File: src/rtl/keypad_code_fifo.sv
// keypad_code_fifo
//
// Consumer end of the keypad scanner interface. Each key_valid strobe
// carries a 6-bit scan code {column index[1:0], row lines[3:0]} with the
// row lines active-low. A code with exactly one row line low is translated
// to a 4-bit key value and queued in a show-ahead FIFO. Any other row
// pattern is rejected and flagged.
//
// Optional feature, enabled by defining KEYPAD_REPEAT_FILTER_EN:
//   A valid code equal to the last accepted code, arriving within HOLDOFF
//   cycles of that acceptance, is discarded without any flag.
//
// Parameters:
//   DEPTH    FIFO entries (power of two, 2..64)
//   AW       pointer width, log2(DEPTH)
//   HOLDOFF  repeat-filter window in clk cycles (filter build only)
//
// Ports:
//   clk       system clock, rising edge
//   rst       synchronous active-high reset
//   key_code  scan code: [5:4] column index, [3:0] row lines (active-low)
//   key_valid one-cycle strobe qualifying key_code
//   rd_en     pop the head entry at this clock edge
//   dout      head key value (holds last popped value while empty)
//   empty     FIFO holds no entries
//   full      FIFO holds DEPTH entries
//   level     current entry count
//   overflow  sticky: a valid key was dropped because the FIFO was full
//   bad_code  one-cycle pulse after a strobe with an invalid row pattern
//   bad_cnt   saturating count of invalid codes

module keypad_code_fifo #(
    parameter int DEPTH   = 8,
    parameter int AW      = 3,
    parameter int HOLDOFF = 1000
) (
    input  logic          clk,
    input  logic          rst,
    input  logic [5:0]    key_code,
    input  logic          key_valid,
    input  logic          rd_en,
    output logic [3:0]    dout,
    output logic          empty,
    output logic          full,
    output logic [AW:0]   level,
    output logic          overflow,
    output logic          bad_code,
    output logic [7:0]    bad_cnt
);

    // Reject parameter combinations the pointer arithmetic cannot support.
    if (DEPTH != (1 << AW) || AW < 1 || AW > 6 || HOLDOFF < 1) begin : g_param_check
        $error("keypad_code_fifo: DEPTH must equal 2**AW (2..64) and HOLDOFF must be >= 1");
    end

    logic [3:0]    mem [DEPTH];
    logic [AW-1:0] wr_ptr;
    logic [AW-1:0] rd_ptr;
    logic [3:0]    last_pop;

    logic          row_ok;
    logic [1:0]    row_idx;
    logic [3:0]    key_val;
    logic          repeat_hit;
    logic          push_req;
    logic          do_push;
    logic          do_pop;

    // Row decode: exactly one active-low row line identifies the row.
    always_comb begin
        row_ok  = 1'b1;
        row_idx = 2'd0;
        case (key_code[3:0])
            4'b1110: row_idx = 2'd0;
            4'b1101: row_idx = 2'd1;
            4'b1011: row_idx = 2'd2;
            4'b0111: row_idx = 2'd3;
            default: row_ok  = 1'b0;
        endcase
    end

    // Key value lookup; index = row*4 + column, so it is just {row, column}.
    // '*' is encoded as E and '#' as F.
    always_comb begin
        key_val = 4'h0;
        case ({row_idx, key_code[5:4]})
            4'd0:    key_val = 4'h1;
            4'd1:    key_val = 4'h2;
            4'd2:    key_val = 4'h3;
            4'd3:    key_val = 4'hA;
            4'd4:    key_val = 4'h4;
            4'd5:    key_val = 4'h5;
            4'd6:    key_val = 4'h6;
            4'd7:    key_val = 4'hB;
            4'd8:    key_val = 4'h7;
            4'd9:    key_val = 4'h8;
            4'd10:   key_val = 4'h9;
            4'd11:   key_val = 4'hC;
            4'd12:   key_val = 4'hE;
            4'd13:   key_val = 4'h0;
            4'd14:   key_val = 4'hF;
            default: key_val = 4'hD;
        endcase
    end

`ifdef KEYPAD_REPEAT_FILTER_EN
    logic [5:0]  last_code;
    logic        last_code_ok;
    logic [31:0] hold_cnt;

    // A repeat is only suppressed while the holdoff window is still open.
    assign repeat_hit = last_code_ok && (key_code == last_code) && (hold_cnt != 32'd0);

    // Remember the last code that actually landed in the FIFO and restart
    // the holdoff window from that push.
    always_ff @(posedge clk) begin
        if (rst) begin
            last_code    <= 6'd0;
            last_code_ok <= 1'b0;
            hold_cnt     <= 32'd0;
        end else if (do_push) begin
            last_code    <= key_code;
            last_code_ok <= 1'b1;
            hold_cnt     <= 32'(HOLDOFF);
        end else if (hold_cnt != 32'd0) begin
            hold_cnt     <= hold_cnt - 32'd1;
        end
    end
`else
    assign repeat_hit = 1'b0;
`endif

    // A full FIFO can still accept a push when the same edge pops the head.
    assign push_req = key_valid && row_ok && !repeat_hit;
    assign do_pop   = rd_en && !empty;
    assign do_push  = push_req && (!full || do_pop);

    assign empty = (level == '0);
    assign full  = (level == (AW+1)'(DEPTH));

    // When empty, rd_ptr points at a stale slot, so show the last popped
    // value instead.
    assign dout = empty ? last_pop : mem[rd_ptr];

    // FIFO storage, pointers and entry count.
    always_ff @(posedge clk) begin
        if (rst) begin
            for (int i = 0; i < DEPTH; i++) begin
                mem[i] <= 4'h0;
            end
            wr_ptr   <= '0;
            rd_ptr   <= '0;
            level    <= '0;
            last_pop <= 4'h0;
        end else begin
            if (do_push) begin
                mem[wr_ptr] <= key_val;
                wr_ptr      <= wr_ptr + 1'b1;
            end
            if (do_pop) begin
                last_pop <= mem[rd_ptr];
                rd_ptr   <= rd_ptr + 1'b1;
            end
            case ({do_push, do_pop})
                2'b10:   level <= level + 1'b1;
                2'b01:   level <= level - 1'b1;
                default: level <= level;
            endcase
        end
    end

    // Status flags: sticky overflow, invalid-code pulse and saturating count.
    always_ff @(posedge clk) begin
        if (rst) begin
            overflow <= 1'b0;
            bad_code <= 1'b0;
            bad_cnt  <= 8'd0;
        end else begin
            if (push_req && full && !do_pop) begin
                overflow <= 1'b1;
            end
            bad_code <= key_valid && !row_ok;
            if (key_valid && !row_ok && bad_cnt != 8'hFF) begin
                bad_cnt <= bad_cnt + 8'd1;
            end
        end
    end

endmodule

File: config.mk
export PLATFORM = ihp-sg13g2
export DESIGN_NAME = keypad_code_fifo
export DESIGN_NICKNAME = d
export VERILOG_FILES = /design/src/rtl/keypad_code_fifo.sv
export SDC_FILE = /design/constraint.sdc
export NUM_CORES = 1
export LEC_CHECK = 0
export BUFFER_PORTS_ARGS = -buffer_cell sg13g2_buf_1
export CORE_AREA = 18 18 136 139
export CTS_CLUSTER_DIAMETER = 150
export DETAILED_ROUTE_END_ITERATION = 10
export DIE_AREA = 0 0 154 157
export SYNTH_ARGS = -nofsm -noshare
export SYNTH_HDL_FRONTEND = slang
export SYNTH_SLANG_ARGS = --single-unit
File: constraint.sdc
create_clock -name clk -period 1.6 [get_ports clk]
set_clock_uncertainty 0.15 [all_clocks]
set_input_delay 0.16 -clock clk [delete_from_list [all_inputs] [get_ports clk]]
set_output_delay 0.16 -clock clk [all_outputs]
set_load 0.1 [all_outputs]
-- Word-level counts from Yosys, hierarchy flattened
Memories as Yosys holds them, arrays and structs flattened. A register that Yosys moved wholly into a read port is not among the register bits.
Cells that the tools add are included.
- memory bits (read-only): 64
- memories kept: 2
- flip-flop bits (word level): 24
- bits of input ports: 10
- memory bits (writable): 32
- word-level logic and storage cells: 52
- output and inout bits: 20
- reductions and logical operators: 16
- eq/ne operators: 8
- add/subtract/negate cells: 5
- multiplexer cells: 14
- memories (name ; depth ; width ; read ports ; clocked after Yosys merged registers in ; write ports ; line ; source):
    (no name shown) ; 16 ; 4 ; 1 ; 0 ; 0 ; 86 ; case ({row_idx, key_code[5:4]})
    mem ; 8 ; 4 ; 1 ; 1 ; 8 ; 56 ; logic [3:0] mem [DEPTH];
- operators with widths (cell ; count):
    $eq 4x4->1 const B ; 4
    $mux 3 ; 3
    $add 8x1->8 const B ; 1
    $mux 4 ; 2
    $ne 8x8->1 const B ; 1
    $pmux 4 s2 ; 1
    $reduce_or 4->1 ; 2
    $logic_and 1x1->1 ; 7
    $mux 1 ; 7
    $add 3x1->3 const B ; 2
    $pmux 2 s3 ; 1
    $add 4x1->4 const B ; 1
    $eq 4x3->1 const B ; 1
    $logic_not 1->1 ; 4
    $logic_not 4->1 ; 1
    $sub 4x1->4 const B ; 1
    $eq 2x1->1 const B ; 1
    $eq 2x2->1 const B ; 1
    $reduce_bool 2->1 ; 1
    $logic_or 1x1->1 ; 1

-- Longest topological paths before layout
Gate-level depths: netlist (run 1).
- depth after elaboration: 10
- gate-level depth with buffers: 7

-- Least setup slack after synthesis (run 1)
Ideal clock, no wire load.
- path type: register -> register
- start point: register level[1]
- end point: register level[0]
- path buffers: 1
- cell stages (with the launch flop): 7
- arrival: 2109 ps
- period minus slack after synthesis: 2385 ps
- setup slack: -785 ps
- required time: 1324 ps
- setup time: 126 ps
- cell sequence: dfrbpq_1 buf_2 nor4_2 nor2b_2 or4_1 a21o_1 a21oi_1
- cells in the longest elaborated chain, start to end: 7
- ends and longest elaborated chain (item ; line ; source):
    start: declaration ; 45 ; output logic [AW:0] level,
    start signal: assignment ; 165 ; 2'b10: level <= level + 1'b1;
    start signal: assignment ; 166 ; 2'b01: level <= level - 1'b1;
    start signal: assignment ; 167 ; default: level <= level;
    $logic_not 4->1 (*) ; 138 ; assign empty = (level == '0);
    named net empty ; 43 ; output logic empty,
    $logic_not 1->1 (*) ; 135 ; assign do_pop = rd_en && !empty;
    $logic_and 1x1->1 (*) ; 135 ;
    $logic_or 1x1->1 ; 136 ; assign do_push = push_req && (!full || do_pop);
    $logic_and 1x1->1 ; 136 ;
    $eq 2x1->1 / $eq 2x2->1 (equally long branches) ; 164 ; case ({do_push, do_pop})
    $pmux 4 s2 / $reduce_bool 2->1 (equally long branches) ; - ;
The timed path passes the listed nets; every way through them passes the cells marked *.
A chain may end at the register's enable or synchronous reset.

==> impl_metrics.py, run 1 <==
metrics = {
    "outcome": {
        "status": "finished, violations left",
        "violations": "fanout limit",
    },
    "cells_and_area": {
        "fin_area_um2": 7517,
        "syn_to_final_growth_pct": 24.04,
        "num-fill-cells": 767,
        "antennaDiodeCount": 0,
        "final_common_cell": "buf_1",
        "finalNetCount": 475,
        "final_cell_mix": "73 x buf_1, 59 x tiehi, 53 x dfrbpq_1, 35 x nor2b_1, 30 x mux2_1",
        "drive_gt1_frac": 0.08787,
    },
    "hold_path": {
        "min_from": "key_code[0]",
        "holdPathEnd": "mem[2][2]",
        "holdPathStages": 4,
        "hp-class": "input port to flop",
    },
    "timing": {
        "max_clock_freq_ghz": 0.6366,
        "worst_slew_pin_slew_ns": 0.4267,
        "whs_ns": 0.03097,
        "hold_violations": 0,
        "rsz0062_at_grt": "true",
        "maxSlewViolCount": 0,
        "drv_fanout": 1,
        "post-route-period-util": 0.9818,
        "setup_viol": 0,
        "setup_ws_ns": 0.02909,
        "slew_headroom": 0.8298,
        "fin_crit_ns": 1.571,
    },
    "setup_path": {
        "crit_type": "flop to output pin",
        "slowest_stage": "mux4_1",
        "cp_data_required_time_ns": 1.29,
        "critPathMaxFanout": 8,
        "r2r_slack_ns": 0.17,
        "critPathMaxStageDelay_ns": 0.23,
        "timing.rr.start": "level[0]",
        "crit_chain": "buf_16, mux4_1, mux2_1, mux2_2, buf_16",
        "path_buf_inv": 2,
        "r2r-end": "mem[2][3]",
        "cp.arrival_ns": 1.26,
        "cp-end-kind": "output pin",
        "startpoint_type": "flop",
        "path_delay_family": "multiplexers",
        "ff2ff_path_depth": 7,
        "crit_top_cell": "buf_16",
    },
    "pwr": {
        "ir_drop_uv": 9491,
        "p_per_area_nw_per_um2": 514.9,
        "power_leakage_uw": 0.4298,
        "total_power_uw": 3871,
    },
    "placed_design": {
        "pre_cts_ws_ns": -0.05894,
        "hpwl_mm": 7.909,
        "finalWeightedCongestion": 0.4679,
        "io_buffer_count": 29,
        "place_area_um2": 6922,
    },
    "global_routing": {
        "grtUsagemetal2": 0.1638,
        "grtUsagemetal4": 0.001555,
        "grtUsagemetal3": 0.09590,
        "grt_pass1_wl_mm": 17.29,
        "grtUsageTotal": 0.06303,
        "grt-ovfl-total": 0,
        "grt_start_max_net_pins": 17,
        "grt_pass1_vias": 2812,
        "grt.busiest_layer": "Metal2",
        "antenna_found_initial": 0,
    },
    "routing": {
        "wl_metal3_mm": 4.476,
        "routedWlPerCell_um": 22.09,
        "routed_wirelength_mm": 10.56,
        "wl_metal2_mm": 5.768,
        "metal4_length_um": 312,
        "antenna_left": 0,
        "dr.pass1.iters": 4,
        "drt_iter0_drc": 128,
        "drc": 0,
        "num_vias": 2713,
        "avgViaCountPerCell": 5.676,
    },
    "floorplanning": {
        "die_y_um": 157,
        "fp-row-count": 31,
        "die_w_um": 154,
        "die_area_um2": 24180,
        "initial_utilization": 0.4398,
        "io_pins": 30,
        "core_area_um2": 13780,
        "well_tap_count": 0,
    },
    "yosys": {
        "yosys.area.top_type_share": 0.4770,
        "ys_ff_latch": 59,
        "yosys_warnings": 1,
        "netlist_area_um2": 6060,
        "postSynthCellCount": 335,
        "syn_area_per_cell_um2": 18.09,
        "yosysTopAreaCell": "dfrbpq_1",
        "netlist_top_cells_area": "dfrbpq_1 48%, mux2_1 10%, nor2b_1 5.2%",
        "yosysUniqueCellTypes": 33,
        "ys_seq_area_frac": 0.4770,
    },
    "clock_tree": {
        "cts.clk_slew.worst_paths_ns": 0.03,
        "cts_max_level": 4,
        "numCtsBuffers": 17,
        "cts_buffer_depth": 2,
        "worstSkewPairLatency_ns": 0.32,
        "cts_tree": "done",
        "root_buffer": "buf_4",
        "cts.sinks": 59,
    },
    "job": {
        "cap_violations": 0,
    },
}
## state kept, by name, indices dropped and copies added (netlist names), named ones only
| signal | flops |
|---|---|
| rd_ptr | 3 |
| mem | 32 |
| last_pop | 4 |
| bad_cnt | 8 |
| level | 4 |
| wr_ptr | 3 |
| overflow | 1 |
| bad_code | 1 |
## cell type report
| cell class | count | area, µm² | area share |
|---|---|---|---|
| multi-input combinational | 243 | 2934 | 0.3903 |
| sequential | 59 | 2901 | 0.3860 |
| timing repair buffer | 74 | 702.2 | 0.09341 |
| clock buffer | 27 | 464.5 | 0.06179 |
| tie | 59 | 428.2 | 0.05696 |
| inverter | 11 | 59.88 | 0.007965 |
| clock inverter | 5 | 27.22 | 0.003621 |
## layer usage
metal	up-vias	share of wire
Metal5	-	0
Metal4	0	0.030
Metal3	60	0.42
Metal2	1214	0.55
Metal1	1439	-
## logic make-up after synthesis
kind of cell / count (synthesis) / share of synthesized area
flip-flops: 59 / 0.4770
other: 1 / 0.001198
buffers and inverters: 32 / 0.03892
AO/OA/AOI/OAI: 35 / 0.05865
XOR/XNOR: 13 / 0.03114
multiplexers: 42 / 0.1521
AND/OR/NAND/NOR: 153 / 0.2410
## worst max path at each step
| stage | slack, ns | to | startpoint | depth (start not counted) |
|---|---|---|---|---|
| 4_1_cts | 0.003 | dout[0] | flop | 5 |
| 5_1_grt | -0.05 | dout[0] | flop | 5 |
| 6_report | 0.03 | dout[0] | flop | 5 |
| 3_5_place_dp | -0.06 | bad_cnt[3] | key_code[1] | 9 |
| 3_3_place_gp | 0.01 | bad_cnt[1] | key_code[1] | 9 |
| 2_1_floorplan | -0.63 | level[0] | level[2] | 6 |
## synthesized netlist by cell type
cell,count
o21ai_1,13
a21oi_1,10
or3_1,2
nand4_1,15
mux4_1,8
and3_1,2
nand2b_1,9
a21o_1,5
xor2_1,10
xnor2_1,3
nor3_1,10
nand3_1,7
a22oi_1,5
a221oi_1,2
nor2b_1,35
nor4_2,4
buf_1,16
nand3b_1,5
nor4_1,1
buf_8,1
mux2_1,34
nor2b_2,1
nor3_2,1
or4_1,1
inv_1,11
buf_2,4
and4_1,4
nand2_1,14
tiehi,1
dfrbpq_1,59
or2_1,2
nor2_1,29
and2_1,11
## power breakdown
part           switching (µW)  internal, µW  total, µW
sequential               33.2          2060       2100
clock                     452           830       1280
combinational             308           185        493
total                     793          3080       3870
## tightest hold or removal path, cell delays in order
cell	delay, ns
buf_1	0.09
buf_1	0.12
nand4_1	0.05
o21ai_1	0.04
## timing repair
| action | 4_1_cts | 5_1_grt |
|---|---|---|
| pin swaps | 0 | 0 |
| setup buffers | 0 | 2 |
| hold endpoints to repair | 5 | 0 |
| gates resized for setup | 5 | 0 |
| hold buffers | 2 | 0 |
| endpoints found under the setup margin | 4 | 4 |
## stage by stage
stage               TNS, ns  cells  utilization
floorplan            -7.544    393            -
global placement          0    442       0.5023
detailed placement  -0.1823    442       0.5023
CTS                       0    476       0.5444
global route        -0.1402    478       0.5455
finish                    0    478       0.5455
(Power assumes the default switching activity.)
==> run 2, diff against run 1 <==
--- a/config.mk
+++ b/config.mk
@@ -6,9 +6,9 @@
 export NUM_CORES = 1
 export LEC_CHECK = 0
-export BUFFER_PORTS_ARGS = -buffer_cell sg13g2_buf_1
 export CORE_AREA = 18 18 136 139
-export CTS_CLUSTER_DIAMETER = 150
+export CTS_CLUSTER_DIAMETER = 100
 export DETAILED_ROUTE_END_ITERATION = 10
 export DIE_AREA = 0 0 154 157
+export DONT_BUFFER_PORTS = 1
 export SYNTH_ARGS = -nofsm -noshare
 export SYNTH_HDL_FRONTEND = slang
==> constraint.sdc (replaced) <==
create_clock -name clk -period 1.6 [get_ports clk]
set_clock_uncertainty 0.15 [all_clocks]
set_input_delay 0.24 -clock clk [delete_from_list [all_inputs] [get_ports clk]]
set_output_delay 0.24 -clock clk [all_outputs]
set_load 0.1 [all_outputs]
==> impl_metrics.py, run 2 (synthesis gave the netlist of run 1 again) <==
metrics = {
    "outcome": {
        "violations": "fanout limit, setup timing",
        "status": "finished, violations left",
    },
    "global_routing": {
        "grtUsageTotal": 0.06627,
        "antenna_found_initial": 0,
        "grt-ovfl-total": 0,
        "grt_start_max_net_pins": 37,
        "grt_pass1_vias": 2805,
        "grt_pass1_wl_mm": 17.69,
    },
    "setup_path": {
        "ff2ff_path_depth": 6,
        "crit_type": "flop to output pin",
        "cp_data_required_time_ns": 1.21,
        "cp.arrival_ns": 1.28,
        "cp-end-kind": "output pin",
        "r2r-end": "level[2]",
        "critPathMaxFanout": 8,
        "timing.rr.start": "level[2]",
        "startpoint_type": "flop",
        "r2r_slack_ns": 0.09,
    },
    "cells_and_area": {
        "antennaDiodeCount": 0,
        "utilization": 0.5546,
        "final_cell_mix": "59 x tiehi, 54 x dfrbpq_1, 46 x buf_1, 35 x nor2b_1, 30 x mux2_1",
        "fin_area_um2": 7642,
        "largest_register_ffs": 32,
        "finalNetCount": 471,
        "regMostFlops": "mem",
        "reg_top3": "mem (32), bad_cnt (8)",
        "drive_gt1_frac": 0.09494,
        "num-fill-cells": 758,
        "syn_to_final_growth_pct": 26.11,
        "final_common_cell": "tiehi",
        "instances_no_fill": 474,
    },
    "placed_design": {
        "dp_cells": 409,
        "pre_cts_ws_ns": 0.1080,
        "hpwl_mm": 7.151,
        "place_area_um2": 6679,
        "finalWeightedCongestion": 0.4696,
        "io_buffer_count": 0,
    },
    "routing": {
        "drc": 0,
        "drt_iter0_drc": 157,
        "avgViaCountPerCell": 5.662,
        "num_vias": 2684,
        "wl_metal3_mm": 4.787,
        "dr.pass1.iters": 4,
        "metal4_length_um": 302,
        "routed_wirelength_mm": 11.01,
        "routedWlPerCell_um": 23.23,
        "antenna_left": 0,
        "wl_metal2_mm": 5.889,
    },
    "pwr": {
        "total_power_uw": 3847,
        "power_leakage_uw": 0.4251,
        "ir_drop_uv": 5960,
        "p_per_area_nw_per_um2": 503.3,
    },
    "timing": {
        "hold_violations": 0,
        "setup_ws_ns": -0.07216,
        "post-route-period-util": 1.045,
        "rsz0062_at_grt": "true",
        "max_clock_freq_ghz": 0.5980,
        "worst_slew_pin_slew_ns": 0.4681,
        "maxSlewViolCount": 0,
        "fin_crit_ns": 1.672,
        "drv_fanout": 1,
        "slew_headroom": 0.8133,
        "setup_viol": 4,
    },
    "floorplanning": {
        "initial_utilization": 0.4398,
        "io_pins": 30,
        "well_tap_count": 0,
        "core_area_um2": 13780,
        "die_area_um2": 24180,
        "die_y_um": 157,
        "die_w_um": 154,
        "fp-row-count": 31,
    },
    "hold_path": {
        "holdPathStages": 3,
        "hp-class": "input port to flop",
        "holdPathEnd": "bad_cnt[6]",
        "min_from": "rst",
    },
    "clock_tree": {
        "cts.clk_slew.worst_paths_ns": 0.04,
        "numCtsBuffers": 17,
        "worstSkewPairLatency_ns": 0.34,
        "cts.sinks": 59,
        "cts_tree": "done",
        "root_buffer": "buf_4",
        "cts_max_level": 4,
        "cts_buffer_depth": 2,
    },
    "job": {
        "cap_violations": 0,
    },
}
## run 2: cell types whose count changed in the layout (fill, tap and decap cells not counted), moves of 2 or more
cell / previous run / this run
buf_4: 1 / 5
buf_16: 2 / 0
dlygate4sd3_1: 2 / 22
buf_1: 73 / 46
## run 2: final cells by class
cell class	instances	area [µm²]	area share
clock buffers	27	464.5	0.06078
flip-flops and latches	59	2899	0.3794
inverters	11	59.88	0.007835
repair buffers	70	823.7	0.1078
multi-input cells	243	2939	0.3846
tie cells	59	428.2	0.05603
clock inverters	5	27.22	0.003561
## run 2: worst max path at each step
stage / startpoint / end / slack, ns / cells after the start
floorplan: level[2] / level[0] / -0.63 / 6
global placement: key_code[3] / mem[3][2] / 0.11 / 8
detailed placement: key_code[3] / mem[3][2] / 0.11 / 8
CTS: flop / dout[1] / -0.11 / 5
finish: flop / dout[1] / -0.07 / 5
global route: flop / dout[1] / -0.15 / 5
## run 2: report_power, final
group	switching [µW]	internal [µW]	total [µW]
clock network	459	832	1290
logic	280	172	453
registers	40.0	2060	2100
total	780	3070	3850
## run 2: metrics by stage
step / setup TNS (ns) / hold slack, ns
global route: -0.5293 / 0.006758
floorplan: -8.024 / 0.1219
CTS: -1.171 / 0.003897
finish: -0.2180 / 0.01823
detailed placement: 0 / 0.1475
global placement: 0 / 0.1464
## run 2: worst max-delay path, stage by stage, from the launching register on
cell	delay (ns)
dfrbpq_1	0.19
buf_8	0.11
mux4_1	0.25
mux2_1	0.14
mux2_2	0.15
buf_8	0.11
## run 2: metal layers
metal | vias to the layer above | global-route usage | part of all wire
Metal1 | 1431 | - | -
Metal2 | 1200 | 0.1697 | 0.53
Metal3 | 51 | 0.1033 | 0.43
Metal4 | 2 | 0.0009718 | 0.027
Metal5 | - | 0 | 0.0030
## run 2: timing repair
| action | 4_1_cts | 5_1_grt |
|---|---|---|
| pin swaps | 0 | 1 |
| setup buffers | 0 | 5 |
| endpoints found under the setup margin | 4 | 9 |
| hold buffers | 22 | 0 |
| resized for setup | 2 | 4 |
| hold endpoints to repair | 59 | 0 |
| gates cloned | 0 | 0 |
==> run 3, diff against run 2 <==
==> constraint.sdc (replaced) <==
create_clock -name clk -period 1.6 [get_ports clk]
set_clock_uncertainty 0.15 [all_clocks]
set_input_delay 0.16 -clock clk [delete_from_list [all_inputs] [get_ports clk]]
set_output_delay 0.16 -clock clk [all_outputs]
set_load 0.1 [all_outputs]
==> impl_metrics.py, run 3 (synthesis gave the netlist of run 1 again) <==
metrics = {
    "outcome": {
        "status": "finished, violations left",
        "violations": "hold timing, fanout limit",
    },
    "pwr": {
        "p_clk_frac": 0.331,
        "swShare": 0.2024,
        "intPower_uw": 3101,
        "p_per_area_nw_per_um2": 481.8,
        "power_frac_comb": 0.128,
        "power_switching_uw": 787.1,
        "ir_drop_uv": 9365,
        "seqPwrFrac": 0.541,
        "power_leakage_uw": 0.4095,
    },
    "clock_tree": {
        "cts_buffer_depth": 2,
        "cts.clk_slew.worst_paths_ns": 0.03,
        "cts_max_level": 4,
        "worstSkewPairLatency_ns": 0.33,
        "cts_tree": "done",
        "numCtsBuffers": 17,
        "cts.sinks": 59,
        "root_buffer": "buf_4",
    },
    "cells_and_area": {
        "final_cell_mix": "59 x tiehi, 53 x dfrbpq_1, 43 x buf_1, 43 x dlygate4sd3_1, 35 x nor2b_1",
        "final_common_cell": "tiehi",
        "largest_register_ffs": 32,
        "antennaDiodeCount": 0,
        "syn_to_final_growth_pct": 33.17,
        "regMostFlops": "mem",
        "num-fill-cells": 727,
        "reg_top3": "mem (32), bad_cnt (8)",
        "finalNetCount": 492,
        "utilization": 0.5856,
        "drive_gt1_frac": 0.1010,
        "instances_no_fill": 495,
    },
    "floorplanning": {
        "die_w_um": 154,
        "well_tap_count": 0,
        "die_area_um2": 24180,
        "die_y_um": 157,
        "fp-row-count": 31,
        "io_pins": 30,
        "core_area_um2": 13780,
        "initial_utilization": 0.4398,
    },
    "timing": {
        "setup_viol": 0,
        "maxSlewViolCount": 0,
        "drv_fanout": 1,
        "rsz0062_at_grt": "true",
        "slew_headroom": 0.8131,
        "post-route-period-util": 0.9902,
        "hold_violations": 1,
        "whs_ns": -0.002302,
        "fin_crit_ns": 1.584,
        "max_clock_freq_ghz": 0.6312,
        "worst_slew_pin_slew_ns": 0.4686,
    },
    "routing": {
        "avgViaCountPerCell": 5.733,
        "antenna_left": 0,
        "routed_wirelength_mm": 11.80,
        "routedWlPerCell_um": 23.84,
        "dr.pass1.iters": 4,
        "num_vias": 2838,
        "drt_iter0_drc": 173,
        "drc": 0,
    },
    "setup_path": {
        "startpoint_type": "flop",
        "timing.rr.start": "level[0]",
        "cp-end-kind": "output pin",
        "cp_data_required_time_ns": 1.29,
        "r2r_slack_ns": 0.08,
        "cp.arrival_ns": 1.27,
        "critPathMaxFanout": 8,
        "crit_type": "flop to output pin",
    },
    "placed_design": {
        "finalWeightedCongestion": 0.4653,
        "io_buffer_count": 0,
        "dp_cells": 408,
        "hpwl_mm": 7.424,
    },
    "global_routing": {
        "antenna_found_initial": 0,
        "grt_start_max_net_pins": 36,
        "grtUsageTotal": 0.07022,
        "grt_pass1_wl_mm": 18.87,
        "grt_pass1_vias": 2935,
        "grt-ovfl-total": 0,
    },
    "job": {
        "cap_violations": 0,
    },
    "hold_path": {
        "min_from": "key_valid",
        "hp-class": "input port to flop",
    },
}
==> run 3: cell count changes in the layout (fill, tap and decap cells not counted), sizes merged <==
| cell | change |
|---|---|
| dlygate4sd3 | +21 |
==> run 3: power by group through the flow <==
stage	registers, µW	clock network (µW)	logic (µW)
floorplan	2150	0	305
global placement	2120	0	414
detailed placement	2120	0	419
CTS	2100	1310	477
global route	2110	1390	533
finish	2100	1290	498
==> run 3: final cells by class <==
class                           instances  area, µm²  share of cell area
Timing Repair Buffer                   91       1248              0.1547
Multi-Input combinational cell        243       2941              0.3644
Sequential cell                        59       2901              0.3595
Tie cell                               59      428.2             0.05306
Clock buffer                           27      464.5             0.05755
Clock inverter                          5      27.22            0.003372
Inverter                               11      59.88            0.007419
==> run 3: path summary, 6_finish.rpt <==
kind / endpoint / cells after the start
worst max-delay path: dout[1] / 5
worst min-delay path: wr_ptr[1] / 4
worst max register to register: mem[0][3] / 7
worst min register to register: mem[3][2] / 2
==> run 3: what timing repair did <==
item / in CTS / in global routing
pin swaps: 0 / 2
setup buffers: 2 / 6
resized for setup: 8 / 8
endpoints found under the setup margin: 5 / 9
hold buffers: 43 / 0
hold endpoints to repair: 59 / 0
==> run 3: worst max-delay path, stage by stage, from the launching register on <==
cell and delay [ns]:
dfrbpq_2 0.20, buf_16 0.09, mux4_1 0.23, mux2_1 0.15, mux2_2 0.17, buf_16 0.10
==> run 3: routing by layer <==
| layer | up-vias | global-route usage | wire length (µm) |
|---|---|---|---|
| Metal5 | - | 0 | 8 |
| Metal4 | 2 | 0 | 388 |
| Metal3 | 64 | 0.1106 | 5131 |
| Metal2 | 1294 | 0.1792 | 6276 |
| Metal1 | 1478 | - | - |
==> run 3: through the flow <==
| stage | total power (µW) | cell area [µm²] | hold WS [ns] | setup slack (ns) | TNS, ns |
|---|---|---|---|---|---|
| 3_3_place_gp | 2534 | 6662 | 0.1008 | 0.1054 | 0 |
| 2_1_floorplan | 2454 | 6510 | 0.1105 | -0.6311 | -7.544 |
| 5_1_grt | 4031 | 8070 | 0.009071 | -0.07888 | -0.1548 |
| 3_5_place_dp | 2541 | 6662 | 0.1062 | 0.08755 | 0 |
| 4_1_cts | 3890 | 7953 | 0.006909 | -0.01494 | -0.01494 |
| 6_report | 3889 | 8070 | -0.002302 | 0.01561 | 0 |
